This run uses the IHP SG13G2 PDK with a modified .lib file. The gates' delay, capacitance and power values were changed, so the results differ from those of the original IHP SG13G2. The other PDK files (.lef, .gds, wire RC) are unchanged.

### src/rtl/raw_from_32_pkg.sv
// Shared dtype encoding and local constants for the raw 32-bit unpacker.
// Pixel dtypes are all codes whose bits under DTYPE_PIXEL_MASK equal DTYPE_PIXEL's.
package raw_from_32_pkg;

    localparam int unsigned DTYPE_WIDTH = 4;

    localparam logic [DTYPE_WIDTH-1:0] DTYPE_PIXEL      = 4'h0;
    localparam logic [DTYPE_WIDTH-1:0] DTYPE_PIXEL_MASK = 4'hC;
    localparam logic [DTYPE_WIDTH-1:0] DTYPE_HEADER     = 4'h8;
    localparam logic [DTYPE_WIDTH-1:0] DTYPE_ROW_END    = 4'h9;

    localparam int unsigned GROUP_WORDS  = 5;
    localparam int unsigned GROUP_PIXELS = 16;

    typedef enum logic [1:0] {
        StIdle,
        StSplit,
        StDrain,
        StRowEnd
    } state_e;

    function automatic logic is_pixel_dtype(input logic [DTYPE_WIDTH-1:0] dtype);
        return (dtype & DTYPE_PIXEL_MASK) == (DTYPE_PIXEL & DTYPE_PIXEL_MASK);
    endfunction

endpackage

### src/rtl/raw_from_32_group_buf.sv
// Five-word buffer for one packed group (4 MSB words + 1 LSB word) and the
// combinational extractor that rebuilds pixel k of a run of len pixels.
// Ports:
//   clk_i, reset_i          clock, async active-high reset
//   wr_en_i, wr_data_i      append one word at position count
//   clear_i                 empty the buffer (wins over a write)
//   count_o                 number of buffered words (0..5)
//   last_word_o             most recently buffered word (0 when empty)
//   k_i, len_i              pixel index and run length for the extractor
//   lsb_word_i              word carrying the 2-bit LSBs of the run
//   pixel_o                 {zero pad, msb8, lsb2}
module raw_from_32_group_buf
    import raw_from_32_pkg::*;
#(
    parameter int unsigned PIXEL_WIDTH = 10
) (
    input  logic        clk_i,
    input  logic        reset_i,
    input  logic        wr_en_i,
    input  logic [31:0] wr_data_i,
    input  logic        clear_i,
    output logic [2:0]  count_o,
    output logic [31:0] last_word_o,
    input  logic [3:0]  k_i,
    input  logic [4:0]  len_i,
    input  logic [31:0] lsb_word_i,
    output logic [15:0] pixel_o
);

    localparam int unsigned PadBits = 16 - PIXEL_WIDTH;

    logic [31:0] words_q [GROUP_WORDS];
    logic [2:0]  count_q;

    always_ff @(posedge clk_i or posedge reset_i) begin
        if (reset_i) begin
            count_q <= '0;
            for (int i = 0; i < GROUP_WORDS; i++) begin
                words_q[i] <= '0;
            end
        end else if (clear_i) begin
            count_q <= '0;
        end else if (wr_en_i && (count_q < 3'(GROUP_WORDS))) begin
            for (int i = 0; i < GROUP_WORDS; i++) begin
                if (3'(i) == count_q) begin
                    words_q[i] <= wr_data_i;
                end
            end
            count_q <= count_q + 3'd1;
        end
    end

    assign count_o = count_q;

    always_comb begin
        last_word_o = '0;
        for (int i = 0; i < GROUP_WORDS; i++) begin
            if (3'(i + 1) == count_q) begin
                last_word_o = words_q[i];
            end
        end
    end

    logic [31:0] msb_word;
    logic [4:0]  msb_shift;
    logic [7:0]  msb8;
    logic [3:0]  lsb_idx;
    logic [1:0]  lsb2;

    // Pixel 4j+b sits in byte (3-b) of MSB word j; LSB pairs are right-aligned,
    // so pixel k's pair is at position len-1-k counted from bit 0.
    always_comb begin
        msb_word  = words_q[k_i[3:2]];
        msb_shift = {~k_i[1:0], 3'b000};
        msb8      = 8'(msb_word >> msb_shift);
        lsb_idx   = 4'(len_i - 5'd1 - {1'b0, k_i});
        lsb2      = 2'(lsb_word_i >> {lsb_idx, 1'b0});
        pixel_o   = 16'({{PadBits{1'b0}}, msb8, lsb2});
    end

endmodule

### src/rtl/raw_from_32.sv
// Raw 32-bit word stream to 16-bit pixel stream unpacker.
// pack=0: pixel and header words split into low then high 16-bit halves.
// pack=1: 10-bit 8+2 groups are buffered and drained one pixel per cycle;
//         ROW_END drains the partial group using the last word as trailer.
// Optional macro RAW_FROM_32_CHECK_EN enables the sticky err flag.
// Ports:
//   clk, reset       clock, async active-high reset
//   datai, dvi       input word and valid (taken when dvi && readyo)
//   dtypei           input dtype
//   pack             1 = packed 8+2 format; stable within a frame
//   readyo           high only while idle
//   datao, dvo       output word and valid (no backpressure)
//   dtypeo           output dtype
//   err              sticky protocol error (tied 0 without the macro)
module raw_from_32
    import raw_from_32_pkg::*;
#(
    parameter int unsigned PIXEL_WIDTH = 10
) (
    input  logic                   clk,
    input  logic                   reset,
    input  logic [31:0]            datai,
    input  logic                   dvi,
    input  logic [DTYPE_WIDTH-1:0] dtypei,
    input  logic                   pack,
    output logic                   readyo,
    output logic [15:0]            datao,
    output logic                   dvo,
    output logic [DTYPE_WIDTH-1:0] dtypeo,
    output logic                   err
);

    state_e                 state_q, state_d;
    logic [3:0]             k_q, k_d;
    logic [4:0]             len_q, len_d;
    logic                   rowend_q, rowend_d;
    logic [15:0]            hi_q, hi_d;
    logic [DTYPE_WIDTH-1:0] hi_dtype_q, hi_dtype_d;
    logic                   dvo_q, dvo_d;
    logic [15:0]            datao_q, datao_d;
    logic [DTYPE_WIDTH-1:0] dtypeo_q, dtypeo_d;

    logic        buf_wr, buf_clr;
    logic [2:0]  buf_count;
    logic [31:0] buf_last;
    logic [3:0]  ext_k;
    logic [4:0]  ext_len;
    logic [31:0] ext_lsb;
    logic [15:0] ext_pixel;
    logic        proto_err;

    logic in_pixel, in_header, in_row_end;
    assign in_pixel   = is_pixel_dtype(dtypei);
    assign in_header  = (dtypei == DTYPE_HEADER);
    assign in_row_end = (dtypei == DTYPE_ROW_END);

    raw_from_32_group_buf #(
        .PIXEL_WIDTH(PIXEL_WIDTH)
    ) u_group_buf (
        .clk_i      (clk),
        .reset_i    (reset),
        .wr_en_i    (buf_wr),
        .wr_data_i  (datai),
        .clear_i    (buf_clr),
        .count_o    (buf_count),
        .last_word_o(buf_last),
        .k_i        (ext_k),
        .len_i      (ext_len),
        .lsb_word_i (ext_lsb),
        .pixel_o    (ext_pixel)
    );

    // Extractor operands. Pixel 0 is produced on the accept cycle, where the
    // 5th word is still on datai rather than in the buffer.
    always_comb begin
        if (state_q == StDrain) begin
            ext_k   = k_q;
            ext_len = len_q;
            ext_lsb = buf_last;
        end else if (pack && in_pixel) begin
            ext_k   = '0;
            ext_len = 5'(GROUP_PIXELS);
            ext_lsb = datai;
        end else begin
            ext_k   = '0;
            ext_len = {buf_count - 3'd1, 2'b00};
            ext_lsb = buf_last;
        end
    end

    always_comb begin
        state_d    = state_q;
        k_d        = k_q;
        len_d      = len_q;
        rowend_d   = rowend_q;
        hi_d       = hi_q;
        hi_dtype_d = hi_dtype_q;
        dvo_d      = 1'b0;
        datao_d    = '0;
        dtypeo_d   = '0;
        buf_wr     = 1'b0;
        buf_clr    = 1'b0;
        proto_err  = 1'b0;

        unique case (state_q)
            StIdle: begin
                if (dvi) begin
                    if (pack && in_pixel) begin
                        proto_err = (dtypei != DTYPE_PIXEL);
                        buf_wr    = 1'b1;
                        if (buf_count == 3'(GROUP_WORDS - 1)) begin
                            dvo_d    = 1'b1;
                            datao_d  = ext_pixel;
                            dtypeo_d = DTYPE_PIXEL;
                            k_d      = 4'd1;
                            len_d    = 5'(GROUP_PIXELS);
                            rowend_d = 1'b0;
                            state_d  = StDrain;
                        end
                    end else if (pack && in_row_end) begin
                        if (buf_count > 3'd1) begin
                            // Partial group: last word is the trailer.
                            dvo_d    = 1'b1;
                            datao_d  = ext_pixel;
                            dtypeo_d = DTYPE_PIXEL;
                            k_d      = 4'd1;
                            len_d    = ext_len;
                            rowend_d = 1'b1;
                            state_d  = StDrain;
                        end else begin
                            proto_err = (buf_count == 3'd0);
                            buf_clr   = 1'b1;
                            dvo_d     = 1'b1;
                            dtypeo_d  = DTYPE_ROW_END;
                        end
                    end else begin
                        // Any other word aborts a partial group.
                        if (pack && (buf_count != 3'd0)) begin
                            buf_clr   = 1'b1;
                            proto_err = 1'b1;
                        end
                        dvo_d    = 1'b1;
                        datao_d  = datai[15:0];
                        dtypeo_d = dtypei;
                        if ((!pack && in_pixel) || in_header) begin
                            hi_d       = datai[31:16];
                            hi_dtype_d = dtypei;
                            state_d    = StSplit;
                        end
                    end
                end
            end
            StSplit: begin
                dvo_d    = 1'b1;
                datao_d  = hi_q;
                dtypeo_d = hi_dtype_q;
                state_d  = StIdle;
            end
            StDrain: begin
                dvo_d    = 1'b1;
                datao_d  = ext_pixel;
                dtypeo_d = DTYPE_PIXEL;
                k_d      = k_q + 4'd1;
                if ({1'b0, k_q} == (len_q - 5'd1)) begin
                    buf_clr = 1'b1;
                    state_d = rowend_q ? StRowEnd : StIdle;
                end
            end
            StRowEnd: begin
                dvo_d    = 1'b1;
                dtypeo_d = DTYPE_ROW_END;
                state_d  = StIdle;
            end
            default: begin
                state_d = StIdle;
            end
        endcase
    end

    always_ff @(posedge clk or posedge reset) begin
        if (reset) begin
            state_q    <= StIdle;
            k_q        <= '0;
            len_q      <= '0;
            rowend_q   <= 1'b0;
            hi_q       <= '0;
            hi_dtype_q <= '0;
            dvo_q      <= 1'b0;
            datao_q    <= '0;
            dtypeo_q   <= '0;
        end else begin
            state_q    <= state_d;
            k_q        <= k_d;
            len_q      <= len_d;
            rowend_q   <= rowend_d;
            hi_q       <= hi_d;
            hi_dtype_q <= hi_dtype_d;
            dvo_q      <= dvo_d;
            datao_q    <= datao_d;
            dtypeo_q   <= dtypeo_d;
        end
    end

    assign readyo = (state_q == StIdle);
    assign dvo    = dvo_q;
    assign datao  = datao_q;
    assign dtypeo = dtypeo_q;

`ifdef RAW_FROM_32_CHECK_EN
    logic err_q;
    always_ff @(posedge clk or posedge reset) begin
        if (reset) begin
            err_q <= 1'b0;
        end else if (proto_err) begin
            err_q <= 1'b1;
        end
    end
    assign err = err_q;
`else
    logic unused_proto_err;
    assign unused_proto_err = proto_err;
    assign err = 1'b0;
`endif

endmodule

### config.mk
export PLATFORM = ihp-sg13g2
export DESIGN_NAME = raw_from_32
export DESIGN_NICKNAME = d
export VERILOG_FILES = /design/src/rtl/raw_from_32_pkg.sv /design/src/rtl/raw_from_32_group_buf.sv /design/src/rtl/raw_from_32.sv
export SDC_FILE = /design/constraint.sdc
export NUM_CORES = 1
export LEC_CHECK = 0
export BUFFER_PORTS_ARGS = -buffer_cell sg13g2_buf_4
export CORE_MARGIN = 35
export CORE_UTILIZATION = 30
export CTS_CLUSTER_SIZE = 7
export DETAILED_ROUTE_END_ITERATION = 6
export GPL_ROUTABILITY_DRIVEN = 1
export HOLD_SLACK_MARGIN = 0.12
export LIB_FILES = /design/modified/sg13g2_stdcell_typ_1p20V_25C.lib
export PLACE_DENSITY = 0.47
export SYNTH_ARGS = -nofsm -noshare
export SYNTH_HDL_FRONTEND = slang
export SYNTH_SLANG_ARGS = --single-unit
export TNS_END_PERCENT = 1
### constraint.sdc
create_clock -name clk -period 18.2 [get_ports clk]
set_input_delay 4.55 -clock clk [delete_from_list [all_inputs] [get_ports clk]]
set_output_delay 4.55 -clock clk [all_outputs]
set_load 0.1 [all_outputs]
### ihp-sg13g2_excerpts/config.mk
# Some lines of ihp-sg13g2/config.mk
# The design's config.mk overrides what is set with ?=.
export DONT_USE_CELLS += \
sg13g2_lgcp_1 \
sg13g2_sighold \
sg13g2_slgcp_1 \
sg13g2_dfrbp_2
export CORE_MARGIN ?= 17.5
export PLACE_DENSITY ?= 0.65
export MIN_ROUTING_LAYER    ?= Metal2
export MAX_ROUTING_LAYER    ?= Metal5
### ihp-sg13g2_excerpts/tech.lef
# Some lines of ihp-sg13g2/lef/sg13g2_tech.lef
LAYER Metal1
  TYPE ROUTING ;
  DIRECTION HORIZONTAL ;
  PITCH 0.42 ;
  WIDTH 0.16 ;
END Metal1
LAYER Metal2
  TYPE ROUTING ;
  DIRECTION VERTICAL ;
  PITCH 0.48 ;
  WIDTH 0.20 ;
END Metal2
LAYER Metal3
  TYPE ROUTING ;
  DIRECTION HORIZONTAL ;
  PITCH 0.42 ;
  WIDTH 0.20 ;
END Metal3
LAYER Metal4
  TYPE ROUTING ;
  DIRECTION VERTICAL ;
  PITCH 0.48 ;
  WIDTH 0.20 ;
END Metal4
LAYER Metal5
  TYPE ROUTING ;
  DIRECTION HORIZONTAL ;
  PITCH 0.42 ;
  WIDTH 0.20 ;
END Metal5
# Some lines of ihp-sg13g2/lef/sg13g2_stdcell.lef
SITE CoreSite
  CLASS CORE ;
  SIZE 0.48 BY 3.78 ;
END CoreSite
### ihp-sg13g2_excerpts/setRC.tcl
# Some lines of ihp-sg13g2/setRC.tcl
# Resistance in kohm and capacitance in pF, per um of wire. Final timing uses extracted values instead.
set_layer_rc -layer Metal2 -resistance 2.53519E-03 -capacitance 1.69121E-04
set_layer_rc -layer Metal3 -resistance 1.54329E-03 -capacitance 1.82832E-04
set_layer_rc -layer Metal4 -resistance 6.31424E-04 -capacitance 1.66454E-04
set_layer_rc -layer Metal5 -resistance 6.84051E-04 -capacitance 8.57431E-05
set_wire_rc -signal -resistance 2.07259E-03 -capacitance 1.73072E-04
set_wire_rc -clock -resistance 2.48603E-03 -capacitance 1.44812E-04
### ihp-sg13g2_excerpts/modified/cells.lib
/* Modified .lib (not the original IHP SG13G2 values) */
/* Excerpt of the modified library that the flow read. Cells: for some kinds of gate, the type with
   the most total area after synthesis (run 1). It also covers part of the worst setup path after
   synthesis (run 1). Delay tables are given for some arcs of that path, cut to the rows and columns
   near its slews and loads. Of an arc's conditions, only those that set its delay on the path are
   kept. Further tables are examples, with their first few index points only. Other cells,
   attributes and tables are omitted. */
/* /design/modified/sg13g2_stdcell_typ_1p20V_25C.lib (modified) */
library (sg13g2_stdcell_typ_1p20V_25C) {
  delay_model : table_lookup;
  capacitive_load_unit (1,pf);
  leakage_power_unit : "1pW";
  time_unit : "1ns";
  voltage_unit : "1V";
  input_threshold_pct_fall : 50;
  input_threshold_pct_rise : 50;
  nom_voltage : 1.2;
  output_threshold_pct_fall : 50;
  output_threshold_pct_rise : 50;
  slew_lower_threshold_pct_fall : 20;
  slew_lower_threshold_pct_rise : 20;
  slew_upper_threshold_pct_fall : 80;
  slew_upper_threshold_pct_rise : 80;
  power_lut_template (POWER_7x7ds1) {
    variable_1 : input_transition_time;
    variable_2 : total_output_net_capacitance;
  }
  lu_table_template (TIMING_DELAY_7x7ds1) {
    variable_1 : input_net_transition;
    variable_2 : total_output_net_capacitance;
  }
  power_lut_template (passive_POWER_7x1ds1) {
    variable_1 : input_transition_time;
  }
  cell (sg13g2_a221oi_1) {
    area : 14.5152;
    cell_leakage_power : 159.435;
    pin (Y) {
      direction : "output";
      function : "!((A1*A2)+(B1*B2)+C1)";
      max_capacitance : 0.3;
      timing () {
        related_pin : "A1";
        timing_sense : negative_unate;
        timing_type : combinational;
        cell_rise (TIMING_DELAY_7x7ds1) {
          index_1 ("0.0186, 0.0966");
          index_2 ("0.001, 0.0234, 0.039");
          values ( \
            "0.11213, 0.322718, 0.467167", \
            "0.141894, 0.35469, 0.499499" \
          );
        }
      }
      internal_power () {
        related_pin : "C1";
        rise_power (POWER_7x7ds1) {
          index_1 ("0.0186, 0.0966, 0.174");
          index_2 ("0.001, 0.0234, 0.039");
          values ( \
            "0.00679139, 0.0073608, 0.0073627", \
            "0.00653028, 0.0069253, 0.00698832", \
            "0.00677556, 0.00693432, 0.00687988" \
          );
        }
      }
    }
    pin (A1) {
      direction : "input";
      capacitance : 0.00379718;
      rise_capacitance : 0.0037648;
      fall_capacitance : 0.00382957;
    }
    pin (A2) {
      direction : "input";
      capacitance : 0.00384316;
      rise_capacitance : 0.00390497;
      fall_capacitance : 0.00378136;
    }
    pin (B1) {
      direction : "input";
      capacitance : 0.0037434;
      rise_capacitance : 0.00373275;
      fall_capacitance : 0.00375405;
    }
    pin (B2) {
      direction : "input";
      capacitance : 0.00386636;
      rise_capacitance : 0.00394912;
      fall_capacitance : 0.0037836;
    }
    pin (C1) {
      direction : "input";
      capacitance : 0.00365555;
      rise_capacitance : 0.00375471;
      fall_capacitance : 0.00355639;
    }
  }
  cell (sg13g2_and2_1) {
    area : 9.072;
    cell_leakage_power : 136.234;
    pin (X) {
      direction : "output";
      function : "(A*B)";
      max_capacitance : 0.3;
      timing () {
        related_pin : "A";
        timing_sense : positive_unate;
        timing_type : combinational;
        cell_rise (TIMING_DELAY_7x7ds1) {
          index_1 ("0.0186, 0.0966");
          index_2 ("0.001, 0.0234");
          values ( \
            "0.0769051, 0.156695", \
            "0.114245, 0.195164" \
          );
        }
      }
    }
    pin (A) {
      direction : "input";
      capacitance : 0.00279682;
      rise_capacitance : 0.00279881;
      fall_capacitance : 0.00279481;
    }
    pin (B) {
      direction : "input";
      capacitance : 0.00278973;
      rise_capacitance : 0.00284845;
      fall_capacitance : 0.00273101;
    }
  }
  cell (sg13g2_buf_1) {
    area : 7.2576;
    cell_leakage_power : 115.833;
    pin (X) {
      direction : "output";
      function : "A";
      max_capacitance : 0.3;
      timing () {
        related_pin : "A";
        timing_sense : positive_unate;
        timing_type : combinational;
        cell_rise (TIMING_DELAY_7x7ds1) {
          index_1 ("0.0186, 0.0966");
          index_2 ("0.0234, 0.039");
          values ( \
            "0.175279, 0.241514", \
            "0.226827, 0.29317" \
          );
        }
      }
    }
    pin (A) {
      direction : "input";
      capacitance : 0.00203705;
      rise_capacitance : 0.00206346;
      fall_capacitance : 0.00201065;
    }
  }
  cell (sg13g2_dfrbpq_1) {
    area : 48.9888;
    cell_leakage_power : 852.562;
    pin (Q) {
      direction : "output";
      function : "IQ";
      max_capacitance : 0.3;
      timing () {
        related_pin : "CLK";
        timing_sense : non_unate;
        timing_type : rising_edge;
        cell_rise (TIMING_DELAY_7x7ds1) {
          index_1 ("0.0186, 0.0966, 0.174");
          index_2 ("0.001, 0.0234");
          values ( \
            "0.200079, 0.283592", \
            "0.24817, 0.332419", \
            "0.281027, 0.36512" \
          );
        }
      }
    }
    pin (CLK) {
      direction : "input";
      capacitance : 0.00282507;
      rise_capacitance : 0.00302874;
      fall_capacitance : 0.00258746;
      internal_power () {
        rise_power (passive_POWER_7x1ds1) {
          index_1 ("0.0186, 0.0966, 0.174");
          values ( \
            "0.0145818, 0.0140719, 0.0141067" \
          );
        }
      }
    }
    pin (D) {
      direction : "input";
      capacitance : 0.00144801;
      rise_capacitance : 0.00143772;
      fall_capacitance : 0.00145831;
    }
    pin (RESET_B) {
      direction : "input";
      capacitance : 0.00518839;
      rise_capacitance : 0.00519852;
      fall_capacitance : 0.00517995;
    }
    ff (IQ,IQN) {
      clear : "RESET_B'";
      clocked_on : "CLK";
      next_state : "D";
    }
  }
  cell (sg13g2_inv_1) {
    area : 5.4432;
    cell_leakage_power : 78.754;
    pin (Y) {
      direction : "output";
      function : "!(A)";
      max_capacitance : 0.3;
      timing () {
        related_pin : "A";
        timing_sense : negative_unate;
        timing_type : combinational;
        cell_rise (TIMING_DELAY_7x7ds1) {
          index_1 ("0.0186, 0.0966, 0.174");
          index_2 ("0.001, 0.0234, 0.039");
          values ( \
            "0.0329035, 0.135835, 0.205019", \
            "0.0637334, 0.203806, 0.275747", \
            "0.0791349, 0.257648, 0.337979" \
          );
        }
      }
    }
    pin (A) {
      direction : "input";
      capacitance : 0.00255203;
      rise_capacitance : 0.00259809;
      fall_capacitance : 0.00250598;
    }
  }
  cell (sg13g2_mux2_1) {
    area : 18.144;
    cell_leakage_power : 438.483;
    pin (X) {
      direction : "output";
      function : "(!S*A0)+(S*A1)";
      max_capacitance : 0.3;
      timing () {
        related_pin : "S";
        timing_sense : negative_unate;
        timing_type : combinational;
        when : "(A0 * !A1)";
        cell_fall (TIMING_DELAY_7x7ds1) {
          index_1 ("0.0186, 0.0966, 0.174");
          index_2 ("0.001, 0.0234, 0.039");
          values ( \
            "0.163556, 0.241527, 0.284157", \
            "0.202951, 0.280836, 0.32361", \
            "0.228054, 0.305801, 0.34875" \
          );
        }
      }
      internal_power () {
        related_pin : "S";
        rise_power (POWER_7x7ds1) {
          index_1 ("0.0186, 0.0966");
          index_2 ("0.001, 0.0234");
          values ( \
            "0.014069, 0.0146589", \
            "0.0139274, 0.0144874" \
          );
        }
      }
    }
    pin (A0) {
      direction : "input";
      capacitance : 0.0035313;
      rise_capacitance : 0.00358522;
      fall_capacitance : 0.00347736;
    }
    pin (A1) {
      direction : "input";
      capacitance : 0.00366345;
      rise_capacitance : 0.00371716;
      fall_capacitance : 0.00360975;
    }
    pin (S) {
      direction : "input";
      capacitance : 0.00641389;
      rise_capacitance : 0.00647267;
      fall_capacitance : 0.00635512;
    }
  }
  cell (sg13g2_nand2_1) {
    area : 7.2576;
    cell_leakage_power : 84.4954;
    pin (Y) {
      direction : "output";
      function : "!(A*B)";
      max_capacitance : 0.3;
    }
    pin (A) {
      direction : "input";
      capacitance : 0.00328996;
      rise_capacitance : 0.00333751;
      fall_capacitance : 0.00324241;
    }
    pin (B) {
      direction : "input";
      capacitance : 0.00339506;
      rise_capacitance : 0.00352947;
      fall_capacitance : 0.00326063;
    }
  }
  cell (sg13g2_nand2_2) {
    area : 10.8864;
    pin (Y) {
      direction : "output";
      function : "!(A*B)";
      max_capacitance : 0.6;
      timing () {
        related_pin : "A";
        timing_sense : negative_unate;
        timing_type : combinational;
        cell_fall (TIMING_DELAY_7x7ds1) {
          index_1 ("0.0966, 0.174, 0.3294");
          index_2 ("0.001, 0.0468, 0.078");
          values ( \
            "0.0846757, 0.2956, 0.412712", \
            "0.105199, 0.358167, 0.482464", \
            "0.132824, 0.456606, 0.601909" \
          );
        }
      }
    }
    pin (A) {
      direction : "input";
      capacitance : 0.00637445;
      rise_capacitance : 0.00648001;
      fall_capacitance : 0.00626889;
    }
    pin (B) {
      direction : "input";
      capacitance : 0.00651297;
      rise_capacitance : 0.00678563;
      fall_capacitance : 0.0062403;
    }
  }
  cell (sg13g2_nor2_1) {
    area : 7.2576;
    cell_leakage_power : 71.3142;
    pin (Y) {
      direction : "output";
      function : "!(A+B)";
      max_capacitance : 0.3;
      timing () {
        related_pin : "A";
        timing_sense : negative_unate;
        timing_type : combinational;
        cell_rise (TIMING_DELAY_7x7ds1) {
          index_1 ("0.0186, 0.0966, 0.174");
          index_2 ("0.001, 0.0234");
          values ( \
            "0.0465622, 0.191938", \
            "0.0728278, 0.226484", \
            "0.0870995, 0.256628" \
          );
        }
      }
    }
    pin (A) {
      direction : "input";
      capacitance : 0.00285824;
      rise_capacitance : 0.00283145;
      fall_capacitance : 0.00288503;
    }
    pin (B) {
      direction : "input";
      capacitance : 0.00274392;
      rise_capacitance : 0.0028132;
      fall_capacitance : 0.00267462;
    }
  }
  cell (sg13g2_o21ai_1) {
    area : 9.072;
    cell_leakage_power : 181.095;
    pin (Y) {
      direction : "output";
      function : "!((A1+A2)*B1)";
      max_capacitance : 0.3;
      timing () {
        related_pin : "A1";
        timing_sense : negative_unate;
        timing_type : combinational;
        cell_rise (TIMING_DELAY_7x7ds1) {
          index_1 ("0.0186, 0.0966, 0.174");
          index_2 ("0.001, 0.0234, 0.039");
          values ( \
            "0.098257, 0.328732, 0.486546", \
            "0.140162, 0.376367, 0.534598", \
            "0.167409, 0.417135, 0.575945" \
          );
        }
      }
    }
    pin (A1) {
      direction : "input";
      capacitance : 0.00384357;
      rise_capacitance : 0.00394917;
      fall_capacitance : 0.00373797;
    }
    pin (A2) {
      direction : "input";
      capacitance : 0.00380828;
      rise_capacitance : 0.0040214;
      fall_capacitance : 0.00359517;
    }
    pin (B1) {
      direction : "input";
      capacitance : 0.00365898;
      rise_capacitance : 0.00376157;
      fall_capacitance : 0.00355639;
    }
  }
  cell (sg13g2_or4_1) {
    area : 14.5152;
    cell_leakage_power : 170.029;
    pin (X) {
      direction : "output";
      function : "(A+B+C+D)";
      max_capacitance : 0.3;
      timing () {
        related_pin : "A";
        timing_sense : positive_unate;
        timing_type : combinational;
        cell_rise (TIMING_DELAY_7x7ds1) {
          index_1 ("0.0186, 0.0966");
          index_2 ("0.001, 0.0234");
          values ( \
            "0.08106, 0.164629", \
            "0.132756, 0.216142" \
          );
        }
      }
    }
    pin (A) {
      direction : "input";
      capacitance : 0.00256197;
      rise_capacitance : 0.00257501;
      fall_capacitance : 0.00254893;
    }
    pin (B) {
      direction : "input";
      capacitance : 0.00247218;
      rise_capacitance : 0.00250693;
      fall_capacitance : 0.00243744;
    }
    pin (C) {
      direction : "input";
      capacitance : 0.00243975;
      rise_capacitance : 0.00249022;
      fall_capacitance : 0.00238929;
    }
    pin (D) {
      direction : "input";
      capacitance : 0.00235847;
      rise_capacitance : 0.0024617;
      fall_capacitance : 0.00225523;
    }
  }
  cell (sg13g2_tielo) {
    area : 7.2576;
    cell_leakage_power : 68.8391;
    pin (L_LO) {
      direction : "output";
      function : "0";
    }
  }
  cell (sg13g2_xnor2_1) {
    area : 14.5152;
    cell_leakage_power : 334.999;
    pin (Y) {
      direction : "output";
      function : "!(A^B)";
      max_capacitance : 0.3;
      timing () {
        related_pin : "A";
        timing_sense : non_unate;
        timing_type : combinational;
        cell_rise (TIMING_DELAY_7x7ds1) {
          index_1 ("0.0186, 0.0966");
          index_2 ("0.001, 0.0234, 0.039");
          values ( \
            "0.0549401, 0.188279, 0.27911", \
            "0.0827572, 0.220769, 0.311968" \
          );
        }
      }
    }
    pin (A) {
      direction : "input";
      capacitance : 0.00612775;
      rise_capacitance : 0.00616393;
      fall_capacitance : 0.00609157;
    }
    pin (B) {
      direction : "input";
      capacitance : 0.00554626;
      rise_capacitance : 0.00556947;
      fall_capacitance : 0.00552304;
    }
  }
}
# results with the modified .lib
* Yosys cells after proc, flatten, opt, wreduce, memory -nomap -nowiden
Index checks and enable logic that the tools add are counted.
Widths: inputs -> output; s select.
** Storage, ports and cells
- Register bits after elaboration :: 216
- Bits of input ports :: 40
- Output and inout port bits :: 23
** Operators by class
- Reduce and logical (&&, ||, !) cells :: 26
- Multiplexer cells :: 63
- Bitwise logic cells :: 5
- $add $sub $neg :: 6
- $lt $le $gt $ge :: 3
- Shift-type cells :: 2
- Eq/ne operators :: 20
** Operators by type and width (number)
- $mux 32 :: 9
- $bmux 32 s3 :: 1
- $mux 16 :: 3
- $pmux 16 s3 :: 1
- $mux 4 :: 10
- $shr 32x5->2 :: 1
- $shr 32x5->8 :: 1
- $mux 5 :: 6
- $mux 10 :: 2
- $reduce_and 5->1 :: 4
- $mux 1 :: 16
- $mux 2 :: 8
- $pmux 4 s4 :: 1
- $reduce_and 3->1 :: 5
- $eq 4x4->1 const B :: 2
- $pmux 4 s2 :: 1
- $reduce_bool 2->1 :: 4
- $eq 2x3->1 const A :: 2
- $eq 3x3->1 const A :: 2
- $mux 3 :: 2
- $ne 3x1->1 const B :: 2
- $pmux 2 s3 :: 1
- $eq 4x5->1 :: 1
- $logic_and 1x1->1 :: 5
- 30 further kinds :: 35

* Logic depth before layout (Yosys ltp)
Gate-level depths: netlist (run 1).
- Word-level depth :: 14
- Gate-level depth with buffers :: 10
- Depth with buffers taken out :: 7

* By module
From an unflattened synthesis (run 1), not the netlist that was laid out.
** Unflattened totals
- Cell total of the unflattened synthesis :: 930
- Area, all modules :: 21576.4 um^2
** By module, submodules not included
- raw_from_32_group_buf :: sequential area each 7985.2 um^2, cells each 653, times used 1, area each 16400.7 um^2
- raw_from_32 :: sequential area each 2596.4 um^2, cells each 277, times used 1, area each 5175.8 um^2

* Worst setup path after synthesis (run 1)
No wires, ideal clock.
- Path kind :: input to register
- Start :: in dtypei[3]
- End :: reg u_group_buf.words_q[128] (netlist name)
- Data arrival time :: 6.053 ns
- Buffers on the path :: 4
- Setup time :: 0.160 ns
- Path slack :: 11.987 ns
- Stages :: 8
- Cells stage by stage :: buf_2 -> nor2_1 -> buf_1 -> nand2_2 -> nor4_1 -> buf_2 -> buf_4 -> mux2_1
** Between the ends
- Longest elaborated chain between the ends :: 8
- Elaborated cells between the ends (all ways) :: 14
** RTL lines
- start: declaration :: RTL line raw_from_32.sv:24 : input logic [DTYPE_WIDTH-1:0] dtypei,
- $eq 4x4->1 :: RTL line raw_from_32.sv:55 : assign in_row_end = (dtypei == DTYPE_ROW_END);
- $logic_and 1x1->1 :: RTL line raw_from_32.sv:120 : end else if (pack && in_row_end) begin
- $mux 1 :: RTL line raw_from_32.sv:120
- $mux 1 :: RTL line raw_from_32.sv:108 : if (pack && in_pixel) begin
- $mux 1 :: RTL line raw_from_32.sv:107 : if (dvi) begin
- $pmux 1 s2 :: RTL line raw_from_32.sv:105 : unique case (state_q)
- $not 1->1 (no source line)
- $reduce_and 3->1 (no source line) (*)
- end signal: indexed assignment :: RTL line raw_from_32_group_buf.sv:46 : words_q[i] <= wr_data_i;
- end: declaration :: RTL line raw_from_32_group_buf.sv:32 : logic [31:0] words_q [GROUP_WORDS];
Every way passes the cells marked *; elsewhere a longest branch is shown, timed or not.
A chain may end at the register's enable or synchronous reset.

* Final worst setup path (run 1)
- Start :: in dtypei[2]
- End :: reg u_group_buf.words_q[73] (netlist name)
Same word-level chain as after synthesis.

* The excerpt's cells in the synthesized netlist (run 1)
** Instances and area
- dfrbpq_1 :: number 216, total area 10581.6 um^2
- mux2_1 :: number 262, total area 4753.7 um^2
- a221oi_1 :: number 69, total area 1001.5 um^2
- buf_1 :: number 86, total area 624.2 um^2
- o21ai_1 :: number 34, total area 308.4 um^2
- nand2_1 :: number 34, total area 246.8 um^2
- nor2_1 :: number 29, total area 210.5 um^2
- xnor2_1 :: number 7, total area 101.6 um^2
- inv_1 :: number 18, total area 98.0 um^2
- and2_1 :: number 5, total area 45.4 um^2
- or4_1 :: number 2, total area 29.0 um^2
- nand2_2 :: number 1, total area 10.9 um^2
- tielo :: number 1, total area 7.3 um^2
- other types (19) :: number 287, total area 2917.7 um^2
- total :: number 1051, total area 20936.6 um^2

* Cell delays on the worst setup path before layout (run 1)
No wires, ideal clock.
** Launch
- Path kind :: input to register
- Arrival at the input port :: 4.5500 ns
** Arcs
- buf_2 :: pins A to X, transitions fall to fall, input transition 0.0000 ns, load capacitance 0.0270 pF, arc delay 0.1326 ns, output arrival 4.6826 ns
- nor2_1 :: pins A to Y, transitions fall to rise, input transition 0.0806 ns, load capacitance 0.0021 pF, arc delay 0.0746 ns, output arrival 4.7572 ns
- buf_1 :: pins A to X, transitions rise to rise, input transition 0.0541 ns, load capacitance 0.0332 pF, arc delay 0.2403 ns, output arrival 4.9975 ns
- nand2_2 :: pins A to Y, transitions rise to fall, input transition 0.2177 ns, load capacitance 0.0206 pF, arc delay 0.2295 ns, output arrival 5.2269 ns
- nor4_1 :: pins D to Y, transitions fall to rise, input transition 0.1797 ns, load capacitance 0.0024 pF, arc delay 0.1478 ns, output arrival 5.3748 ns
- buf_2 :: pins A to X, transitions rise to rise, input transition 0.1384 ns, load capacitance 0.0234 pF, arc delay 0.2155 ns, output arrival 5.5902 ns
- buf_4 :: pins A to X, transitions rise to rise, input transition 0.0942 ns, load capacitance 0.0647 pF, arc delay 0.2494 ns, output arrival 5.8397 ns
- mux2_1 :: pins S to X, transitions rise to fall, input transition 0.1231 ns, load capacitance 0.0015 pF, arc delay 0.2131 ns, output arrival 6.0528 ns
** At the end point
- Data arrival time :: 6.0528 ns
- Data required time :: 18.0399 ns
- Path slack :: 11.9871 ns

# results with the modified .lib
==> results_dict.tcl, run 1 <==
set metrics [dict create \
    synth_flop_cell "dfrbpq_1" \
    fillers 4324 \
    p_leak_nw 3627 \
    cts_buffers 40 \
    cpLargestDelayFamily "buffers and inverters" \
    hold_violations 0 \
    critPathMostFrequentCell "buf_1" \
    dr.first_iter.drc_count 559 \
    fp-row-count 69 \
    ctsRootBufferMaster "buf_8" \
    ctsResizeCount 0 \
    synth_area_sq_um 20940 \
    rr_worst_depth 8 \
    cts_setup_buffers 0 \
    via_count 8713 \
    vias_per_cell 7.498 \
    port_buffers 61 \
    min_from "hi_dtype_q[2]" \
    p_total_mw 2.607 \
    cp_num_cells 9 \
    initial_core_util_pct 30.41 \
    r2r-start "state_q[1]" \
    clkTransAtPathRegs_ns 0.04 \
    final_util_pct 33.99 \
    die_w_um 334.2 \
    cts_hold_buf 0 \
    path_cells "buf_4 -> nand2b_1 -> nor2_1 -> nand2_2 -> nor4_1 -> buf_1 -> buf_1 -> buf_1 -> mux2_1" \
    io_pins 63 \
    coreArea_sq_um 68860 \
    areaGrowthSynthToFinish_pct 11.79 \
    hold_class "reg -> reg" \
    h-tree-depth 3 \
    drive_gt1_share_pct 8.950 \
    tap_cells 0 \
    setup_violations 0 \
    yosysUniqueCellTypes 32 \
    synthCells 1051 \
    cts.sinks 216 \
    grt_pass1_vias 9444 \
    firstDrtPassIters 5 \
    postRouteAntennaNets 0 \
    clock_skew_ns 0.02847 \
    finalSetupTns_ns 0 \
    grt_max_degree 9 \
    ys_warn_count 1 \
    antenna_found_initial 0 \
    hold_depth 1 \
    dieArea_sq_um 111700 \
    fmax_ghz 0.1294 \
    crit_buf_inv 4 \
    synthTopCellsByArea "dfrbpq_1 51%, mux2_1 23%, a221oi_1 4.8%" \
    worstMarginPinSlew_ns 1.402 \
    synth_area_per_cell_sq_um 19.92 \
    clk_latency_ns 0.50 \
    synth-seq-cells 216 \
    power.density_nw_per_um2 111.4 \
    critPathKind "in -> reg" \
    syn-num-nets 1091 \
    hold_ws_ns 0.3779 \
    rsz0062_at_grt "false" \
    layout_min_cycle_time_ns 7.727 \
    max_stage_delay_ns 0.90 \
    routed_wirelength_mm 54.00 \
    critical_path.max_fanout 8 \
    yosysTopAreaCellShare_pct 50.54 \
    synth_largest_area_cell "dfrbpq_1" \
    gp_congestion 0.4805 \
    diodes 0 \
    cp-end-kind "flop" \
    fin_crit_sh_pct 42.46 \
    clock_path_buffers 3 \
    synth_common_cells "262 x mux2_1, 216 x dfrbpq_1, 86 x buf_1" \
    crit_start "dtypei[2]" \
    cp.required_ns 18.52 \
    whs_endpoint "hi_dtype_q[2]" \
    synth_most_common_cell "mux2_1" \
    drc 0 \
    wl_per_cell_um 46.47 \
    cp-start-kind "input pin" \
    cts_tree "done" \
    slew_headroom_pct 44.08 \
    critical-path-slowest-cell "nor4_1" \
    track_usage_pct 6.198 \
    grt_pass1_wl_mm 78.18 \
    peakVddDrop_mv 1.380 \
    overflow 0 \
    r2r_setup_slack_ns 14.19 \
    cap_violations 0 \
    ys_seq_area_share_pct 50.54 \
    fin_nets 1202 \
    die_h_um 334.2 \
    drv_slew 0 \
    dp_hpwl_mm 41.34 \
    drv_fanout 0 \
    timing.rr.end "u_group_buf.words_q[73]" \
    outcome "complete, no violations" \
    arrival_ns 8.05 \
]
==> registers in the layout (all words and copies together) (netlist names) <==
| register | count |
|---|---|
| k_q | 4 |
| len_q | 5 |
| datao | 16 |
| dvo | 1 |
| hi_q | 16 |
| dtypeo | 4 |
| u_group_buf.count_o | 3 |
| state_q | 2 |
| rowend_q | 1 |
| u_group_buf.words_q | 160 |
| hi_dtype_q | 4 |
==> metrics by stage <==
step / cell area (sq um) / cells / setup WS, ns
2_1_floorplan: 20940 / 1051 / 7.172
3_3_place_gp: 21740 / 1120 / 10.06
3_5_place_dp: 21740 / 1120 / 10.02
4_1_cts: 23410 / 1162 / 10.51
5_1_grt: 23410 / 1162 / 10.28
6_report: 23410 / 1162 / 10.47
==> how the worst max path moves through the flow <==
stage / to / slack (ns)
after floorplan: datao[0] / 7.17
after global placement: u_group_buf.words_q[67] / 10.06
after detailed placement: u_group_buf.words_q[67] / 10.02
after CTS: u_group_buf.words_q[73] / 10.51
after global routing: u_group_buf.words_q[81] / 10.28
final: u_group_buf.words_q[73] / 10.47
==> layout by cell type, fill, tap and decap left out, types with 18 or more instances in the layout <==
cell type,n
nor2b_1,19
buf_1,140
nor3_1,20
a221oi_1,69
nand2_1,34
inv_1,19
nand3_1,18
nor2_1,29
buf_4,61
a21oi_1,84
o21ai_1,34
dfrbpq_1,216
buf_16,32
a22oi_1,43
mux2_1,262
==> layer usage <==
metal / global-route usage, % / part of all wire (%) / wire length [um] / vias to the layer above
Metal1: - / - / - / 4249
Metal2: 13.91 / 48 / 26010 / 4254
Metal3: 10.97 / 49 / 26290 / 206
Metal4: 0.1719 / 3.1 / 1669 / 4
Metal5: 0 / 0.057 / 31 / -
==> cell families (layout without fill, tap and decap cells) <==
| family | Yosys count | count (layout) | share of synthesized area [%] |
|---|---|---|---|
| buffers and inverters | 150 | 261 | 5.728 |
| other | 1 | 1 | 0.03466 |
| xor gates and xnor gates | 11 | 11 | 0.7626 |
| muxes | 264 | 264 | 23.07 |
| and+or+nand+nor | 171 | 171 | 7.254 |
| AOI/OAI and AO/OA | 238 | 238 | 12.61 |
| DFF | 216 | 216 | 50.54 |
==> cell type report <==
type	count	area [sq um]	area share, %
Clock buffer	41	1664	7.108
Clock inverter	1	5.443	0.02325
Inverter	18	97.98	0.4186
Multi-Input combinational cell	684	9150	39.09
Sequential cell	216	10580	45.21
Tie cell	1	7.258	0.03101
Timing Repair Buffer	201	1901	8.123
==> worst reg2reg max path, delay by kind of cell, from the launching register on <==
family                 cells  stage delay (ns)
and+or+nand+nor            4             1.67
buffers and inverters      3             1.60
DFF                        1             0.31
muxes                      1             0.27
==> power by group <==
group          internal [mW]  switching [mW]
Combinational          0.408           0.373
Clock                  0.426           0.149
Sequential              1.15          0.0983
No activity file was read; power rests on OpenSTA's default activity.
==> run 2: changes to the inputs <==
--- a/config.mk
+++ b/config.mk
@@ -5,6 +5,7 @@
 export SDC_FILE = /design/constraint.sdc
 export NUM_CORES = 1
 export LEC_CHECK = 0
+export ABC_AREA = 1
 export BUFFER_PORTS_ARGS = -buffer_cell sg13g2_buf_4
 export CORE_MARGIN = 35
 export CORE_UTILIZATION = 30
@@ -13,7 +14,7 @@
 export GPL_ROUTABILITY_DRIVEN = 1
 export HOLD_SLACK_MARGIN = 0.12
 export LIB_FILES = /design/modified/sg13g2_stdcell_typ_1p20V_25C.lib
-export PLACE_DENSITY = 0.47
+export PLACE_DENSITY = 0.48
 export SYNTH_ARGS = -nofsm -noshare
 export SYNTH_HDL_FRONTEND = slang
 export SYNTH_SLANG_ARGS = --single-unit
==> constraint.sdc (replaced) <==
create_clock -name clk -period 6.26 [get_ports clk]
set_input_delay 1.565 -clock clk [delete_from_list [all_inputs] [get_ports clk]]
set_output_delay 1.565 -clock clk [all_outputs]
set_load 0.1 [all_outputs]
# results with the modified .lib
==> run 2 against run 1 <==
  * Die area grew 4.6%
  * Count of clock-buffer cells in the layout unchanged
  * Final cell count grew 43%
  * Via count is 25% higher
  * Setup slack worse by 7.8 ns
  * Synthesized cell count up 43%
  * Sequential share of layout area is 1.7 points lower
  * Synthesized area up 5.8%
  * Critical path type is now reg -> reg
  * Highest routed layer unchanged
==> results_dict.tcl, run 2 <==
set metrics [dict create \
    outcome "complete, no violations" \
    fin_crit_sh_pct 57.64 \
    clock_path_buffers 3 \
    critical_path.max_fanout 8 \
    detailed_place.area_sq_um 22660 \
    setup_slack_ns 2.652 \
    min_from "hi_dtype_q[2]" \
    critPathMostFrequentCell "nor3_1" \
    fp-row-count 71 \
    gp_congestion 0.4925 \
    switchingPower_mw 2.147 \
    syn-num-nets 1542 \
    r2r_setup_slack_ns 2.65 \
    finalNonFillerCells 1665 \
    max_stage_delay_ns 1.07 \
    via_count 10850 \
    clkTransAtPathRegs_ns 0.04 \
    cts.sinks 216 \
    critPathKind "reg -> reg" \
    critical-path-slowest-cell "nor3_1" \
    place_ws_ns 2.199 \
    synth_largest_area_cell "dfrbpq_1" \
    final_util_pct 33.36 \
    cp.required_ns 6.59 \
    clk_latency_ns 0.50 \
    finalSetupTns_ns 0 \
    antenna_found_initial 0 \
    combPwrFrac_pct 30.6 \
    timing.rr.end "datao[1]" \
    routed_wirelength_mm 60.92 \
    dieArea_sq_um 116800 \
    rr_worst_depth 13 \
    power.density_nw_per_um2 326.6 \
    slew_headroom_pct 47.03 \
    grt_max_degree 9 \
    cts_buffers 40 \
    postRouteAntennaNets 0 \
    cap_violations 0 \
    regMostFlops "u_group_buf.words_q" \
    h-tree-depth 3 \
    worstMarginPinSlew_ns 1.328 \
    diodes 0 \
    cts_hold_buf 0 \
    grt_pass1_vias 11250 \
    p_clk_share_pct 21.1 \
    final_common_cell "nor2_1" \
    layout_common_cells "303 x nor2_1, 279 x a21oi_1, 216 x dfrbpq_1, 200 x inv_1, 155 x buf_1" \
    fin_nets 1705 \
    synth-seq-cells 216 \
    clock_skew_ns 0.01960 \
    peakVddDrop_mv 3.973 \
    yosysUniqueCellTypes 30 \
    vias_per_cell 6.517 \
    fmax_ghz 0.2771 \
    seq_power_share_pct 48.3 \
    synth_flop_cell "dfrbpq_1" \
    track_usage_pct 6.756 \
    cts_setup_buffers 0 \
    drc 0 \
    fillers 4898 \
    intPower_mw 5.795 \
    cp-start-kind "flop" \
    ctsRootBufferMaster "buf_8" \
    areaGrowthSynthToFinish_pct 9.803 \
    initial_core_util_pct 30.39 \
    yosysTopAreaCellShare_pct 47.76 \
    path_cells "nor3_1 -> inv_4 -> buf_1 -> buf_1 -> nor2b_1 -> nor3_1 -> a21oi_1 -> nor3_1 -> nor3_1 -> nor2b_2 -> nand2_2 -> a21oi_2 -> inv_2" \
    ys_seq_area_share_pct 47.76 \
    synth_common_cells "303 x nor2_1, 279 x a21oi_1, 216 x dfrbpq_1" \
    hold_ws_ns 0.3791 \
    overflow 0 \
    cts_tree "done" \
    synth_most_common_cell "nor2_1" \
    crit_buf_inv 4 \
    whs_endpoint "hi_dtype_q[2]" \
    hold_class "reg -> reg" \
    die_h_um 341.8 \
    rsz0062_at_grt "false" \
    synthTopCellsByArea "dfrbpq_1 48%, a21oi_1 11%, nor2_1 9.9%" \
    synthCells 1502 \
    p_leak_nw 3747 \
    port_buffers 61 \
    largest_reg_flops 160 \
    regArea_sq_um 10580 \
    dr.first_iter.drc_count 653 \
    tap_cells 0 \
    ys_warn_count 1 \
    stdcell_area_sq_um 24330 \
    synth_area_per_cell_sq_um 14.75 \
    hold_depth 1 \
    io_pins 63 \
    dp_cells 1623 \
    cp-end-kind "flop" \
    multi_input_area_sq_um 8754 \
    r2r-start "u_group_buf.count_o[0]" \
    drv_slew 0 \
    coreArea_sq_um 72910 \
    drive_gt1_share_pct 12.43 \
    drv_fanout 0 \
    layout_min_cycle_time_ns 3.608 \
    dp_hpwl_mm 47.83 \
    p_total_mw 7.946 \
    die_w_um 341.8 \
    grt_pass1_wl_mm 88.87 \
    cpLargestDelayFamily "simple AND/OR/NAND/NOR gates" \
    synth_area_sq_um 22160 \
    firstDrtPassIters 5 \
    p_sw_share_pct 27.02 \
    arrival_ns 3.94 \
    ctsResizeCount 0 \
    setup_violations 0 \
    wl_per_cell_um 36.59 \
    hold_violations 0 \
]
-- run 2: cell types whose count changed in the layout (fill, tap and decap cells not counted), sizes merged, moves of 8 or more --
cell	delta
inv	+203
nand3	-17
nor2b	+28
mux2	-261
nand2b	-10
a21oi	+209
buf	+17
nor3	+103
nor2	+314
nor4	-8
a221oi	-36
-- run 2: worst register-to-register path: cells and delay by family (launching register included) --
kind            cells  stage delay (ns)
compound gates      2             0.24
flops               1             0.34
simple gates        7             1.70
buf+inv             4             1.16
-- run 2: kinds of logic after synthesis --
logic type,count (synthesis),synth area share (%)
buffers and inverters,318,12.69
XOR/XNOR,8,0.5242
AO/OA/AOI/OAI,406,18.15
AND/OR/NAND/NOR,552,20.75
other,1,0.03276
multiplexers,1,0.08190
flip-flops,216,47.76
-- run 2: layout make-up --
| cell class | instances | share of cell area, % |
|---|---|---|
| clock inverter | 1 | 0.02237 |
| sequential | 216 | 43.50 |
| inverter | 221 | 5.288 |
| clock buffer | 41 | 6.839 |
| tie | 1 | 0.02983 |
| timing repair buffer | 218 | 8.338 |
| multi-input combinational | 967 | 35.99 |
-- run 2: power by group through the flow --
stage          Clock (mW)  Sequential, mW  Combinational [mW]
2_1_floorplan           0            3.96                1.74
3_3_place_gp            0            3.88                2.39
3_5_place_dp            0            3.87                2.41
4_1_cts              1.68            3.85                2.42
5_1_grt              1.74            3.89                2.64
6_report             1.67            3.84                2.43
-- run 2: how the worst max path moves through the flow --
stage / cells after the start / to / slack (ns) / from
after floorplan: 1 / datao[0] / 1.29 / reset
after global placement: 13 / u_group_buf.words_q[30] / 2.26 / dvi
after detailed placement: 13 / u_group_buf.words_q[30] / 2.20 / dvi
after CTS: 11 / u_group_buf.words_q[59] / 2.72 / u_group_buf.count_o[1]
after global routing: 11 / u_group_buf.words_q[59] / 2.39 / u_group_buf.count_o[1]
final: 13 / datao[1] / 2.65 / u_group_buf.count_o[0]
-- run 2: layer usage --
metal | GRT usage (%) | vias to the layer above | routed length [um]
Metal5 | 0.002908 | - | 24
Metal3 | 12.03 | 248 | 29880
Metal4 | 0.09650 | 6 | 2122
Metal1 | - | 5407 | -
Metal2 | 15.15 | 5189 | 28890
==> run 3: changes to the inputs <==
--- a/config.mk
+++ b/config.mk
@@ -14,7 +14,7 @@
 export GPL_ROUTABILITY_DRIVEN = 1
 export HOLD_SLACK_MARGIN = 0.12
 export LIB_FILES = /design/modified/sg13g2_stdcell_typ_1p20V_25C.lib
-export PLACE_DENSITY = 0.48
+export PLACE_DENSITY = 0.46
 export SYNTH_ARGS = -nofsm -noshare
 export SYNTH_HDL_FRONTEND = slang
 export SYNTH_SLANG_ARGS = --single-unit
==> constraint.sdc (replaced) <==
create_clock -name clk -period 3.5 [get_ports clk]
set_input_delay 0.875 -clock clk [delete_from_list [all_inputs] [get_ports clk]]
set_output_delay 0.875 -clock clk [all_outputs]
set_load 0.1 [all_outputs]
# results with the modified .lib
==> run 3 against run 2 <==
  * Maximum frequency increased by 22%
  * Clock skew down 0.0012 ns
  * Hold slack lost 0.0028 ns
  * Critical path type unchanged
  * Largest power group unchanged
==> results_dict.tcl, run 3 (synthesis gave the netlist of run 2 again) <==
set metrics [dict create \
    outcome "complete, no violations" \
    critPathKind "reg -> reg" \
    cpLargestDelayFamily "simple AND/OR/NAND/NOR gates" \
    clock_skew_ns 0.01838 \
    antenna_found_initial 0 \
    critical-path-slowest-cell "buf_1" \
    cts_tree "done" \
    port_buffers 61 \
    ctsResizeCount 0 \
    combPwrFrac_pct 30.9 \
    cts_hold_buf 0 \
    worstMarginPinSlew_ns 0.8443 \
    seq_power_share_pct 48.3 \
    clkTransAtPathRegs_ns 0.04 \
    drv_slew 0 \
    setup_violations 0 \
    cts.sinks 216 \
    cts_setup_buffers 0 \
    postRouteAntennaNets 0 \
    fin_nets 1738 \
    intPower_mw 10.42 \
    initial_core_util_pct 30.39 \
    p_clk_share_pct 20.8 \
    critical_path.max_fanout 8 \
    final_common_cell "nor2_1" \
    die_w_um 341.8 \
    power.density_nw_per_um2 579.2 \
    p_leak_nw 3727 \
    diodes 0 \
    rsz0062_at_grt "false" \
    cp-start-kind "flop" \
    clock_path_buffers 3 \
    track_usage_pct 6.832 \
    fin_crit_sh_pct 84.59 \
    fp-row-count 71 \
    dp_hpwl_mm 49.61 \
    finalSetupTns_ns 0 \
    io_pins 63 \
    layout_common_cells "303 x nor2_1, 279 x a21oi_1, 216 x dfrbpq_1, 200 x inv_1, 163 x buf_1" \
    fmax_ghz 0.3377 \
    cts_buffers 40 \
    arrival_ns 3.31 \
    gp_congestion 0.5000 \
    dieArea_sq_um 116800 \
    coreArea_sq_um 72910 \
    grt_max_degree 9 \
    largest_reg_flops 160 \
    overflow 0 \
    h-tree-depth 3 \
    switchingPower_mw 3.894 \
    via_count 10990 \
    dr.first_iter.drc_count 665 \
    drive_gt1_share_pct 13.66 \
    final_util_pct 33.90 \
    crit_buf_inv 3 \
    grt_pass1_vias 11310 \
    max_stage_delay_ns 0.43 \
    die_h_um 341.8 \
    peakVddDrop_mv 13.28 \
    cp.required_ns 3.85 \
    ctsRootBufferMaster "buf_8" \
    layout_min_cycle_time_ns 2.961 \
    path_cells "buf_1 -> nand2_2 -> buf_1 -> nand2_1 -> a22oi_1 -> xnor2_1 -> xnor2_1 -> nor2b_2 -> nand2_2 -> a21oi_2 -> inv_2" \
    r2r_setup_slack_ns 0.54 \
    wl_per_cell_um 36.65 \
    hold_violations 0 \
    p_sw_share_pct 27.20 \
    tap_cells 0 \
    hold_ws_ns 0.3762 \
    routed_wirelength_mm 62.24 \
    cp-end-kind "flop" \
    drv_fanout 0 \
    regMostFlops "u_group_buf.words_q" \
    areaGrowthSynthToFinish_pct 11.56 \
    clk_latency_ns 0.49 \
    grt_pass1_wl_mm 89.76 \
    firstDrtPassIters 5 \
    hold_class "reg -> reg" \
    vias_per_cell 6.474 \
    drc 0 \
    cap_violations 0 \
    slew_headroom_pct 66.33 \
]
[run 3: changes by cell type in the layout (fill, tap and decap cells not counted), sizes merged]
cell and change:
buf +33
[run 3: layout make-up]
class / instances / area [sq um]
tie cells: 1 / 7.258
repair buffers: 251 / 2415
clock buffers: 41 / 1664
flip-flops and latches: 216 / 10580
fillers: 4897 / 48200
inverters: 221 / 1290
clock inverters: 1 / 5.443
multi-input cells: 967 / 8754
[run 3: power groups by stage]
stage	clock network (mW)	registers (mW)	logic, mW
finish	2.98	6.91	4.42
CTS	3.00	6.92	4.38
global route	3.09	7.00	4.78
detailed placement	0	6.97	4.37
floorplan	0	7.05	3.11
global placement	0	6.98	4.36
[run 3: path summary, 6_finish.rpt]
path | end | cells after the start | from
setup / recovery | datao[1] | 11 | u_group_buf.count_o[1]
hold / removal | hi_dtype_q[2] | 1 | hi_dtype_q[2]
setup reg to reg | datao[1] | 11 | u_group_buf.count_o[1]
hold reg to reg | hi_dtype_q[2] | 1 | hi_dtype_q[2]
max in group asynchronous | hi_q[0] | 5 | reset
min in group asynchronous | u_group_buf.words_q[148] | 2 | reset
[run 3: metrics by stage]
stage	cells	instance area [sq um]	power [mW]	worst slack, ns
6_report	1698	24720	14.32	0.5392
3_3_place_gp	1656	23050	11.33	0.3930
2_1_floorplan	1502	22160	10.17	0.7472
3_5_place_dp	1656	23050	11.34	0.4434
4_1_cts	1698	24720	14.31	0.5832
5_1_grt	1698	24720	14.87	0.3539
[run 3: per-layer routing]
metal	track usage [%]	part of all wire, %	wire length (um)	vias to the layer above
Metal4	0.3288	3.6	2228	10
Metal3	12.25	49	30420	271
Metal5	0	0.13	78	-
Metal2	14.99	47	29510	5219
Metal1	-	-	-	5493
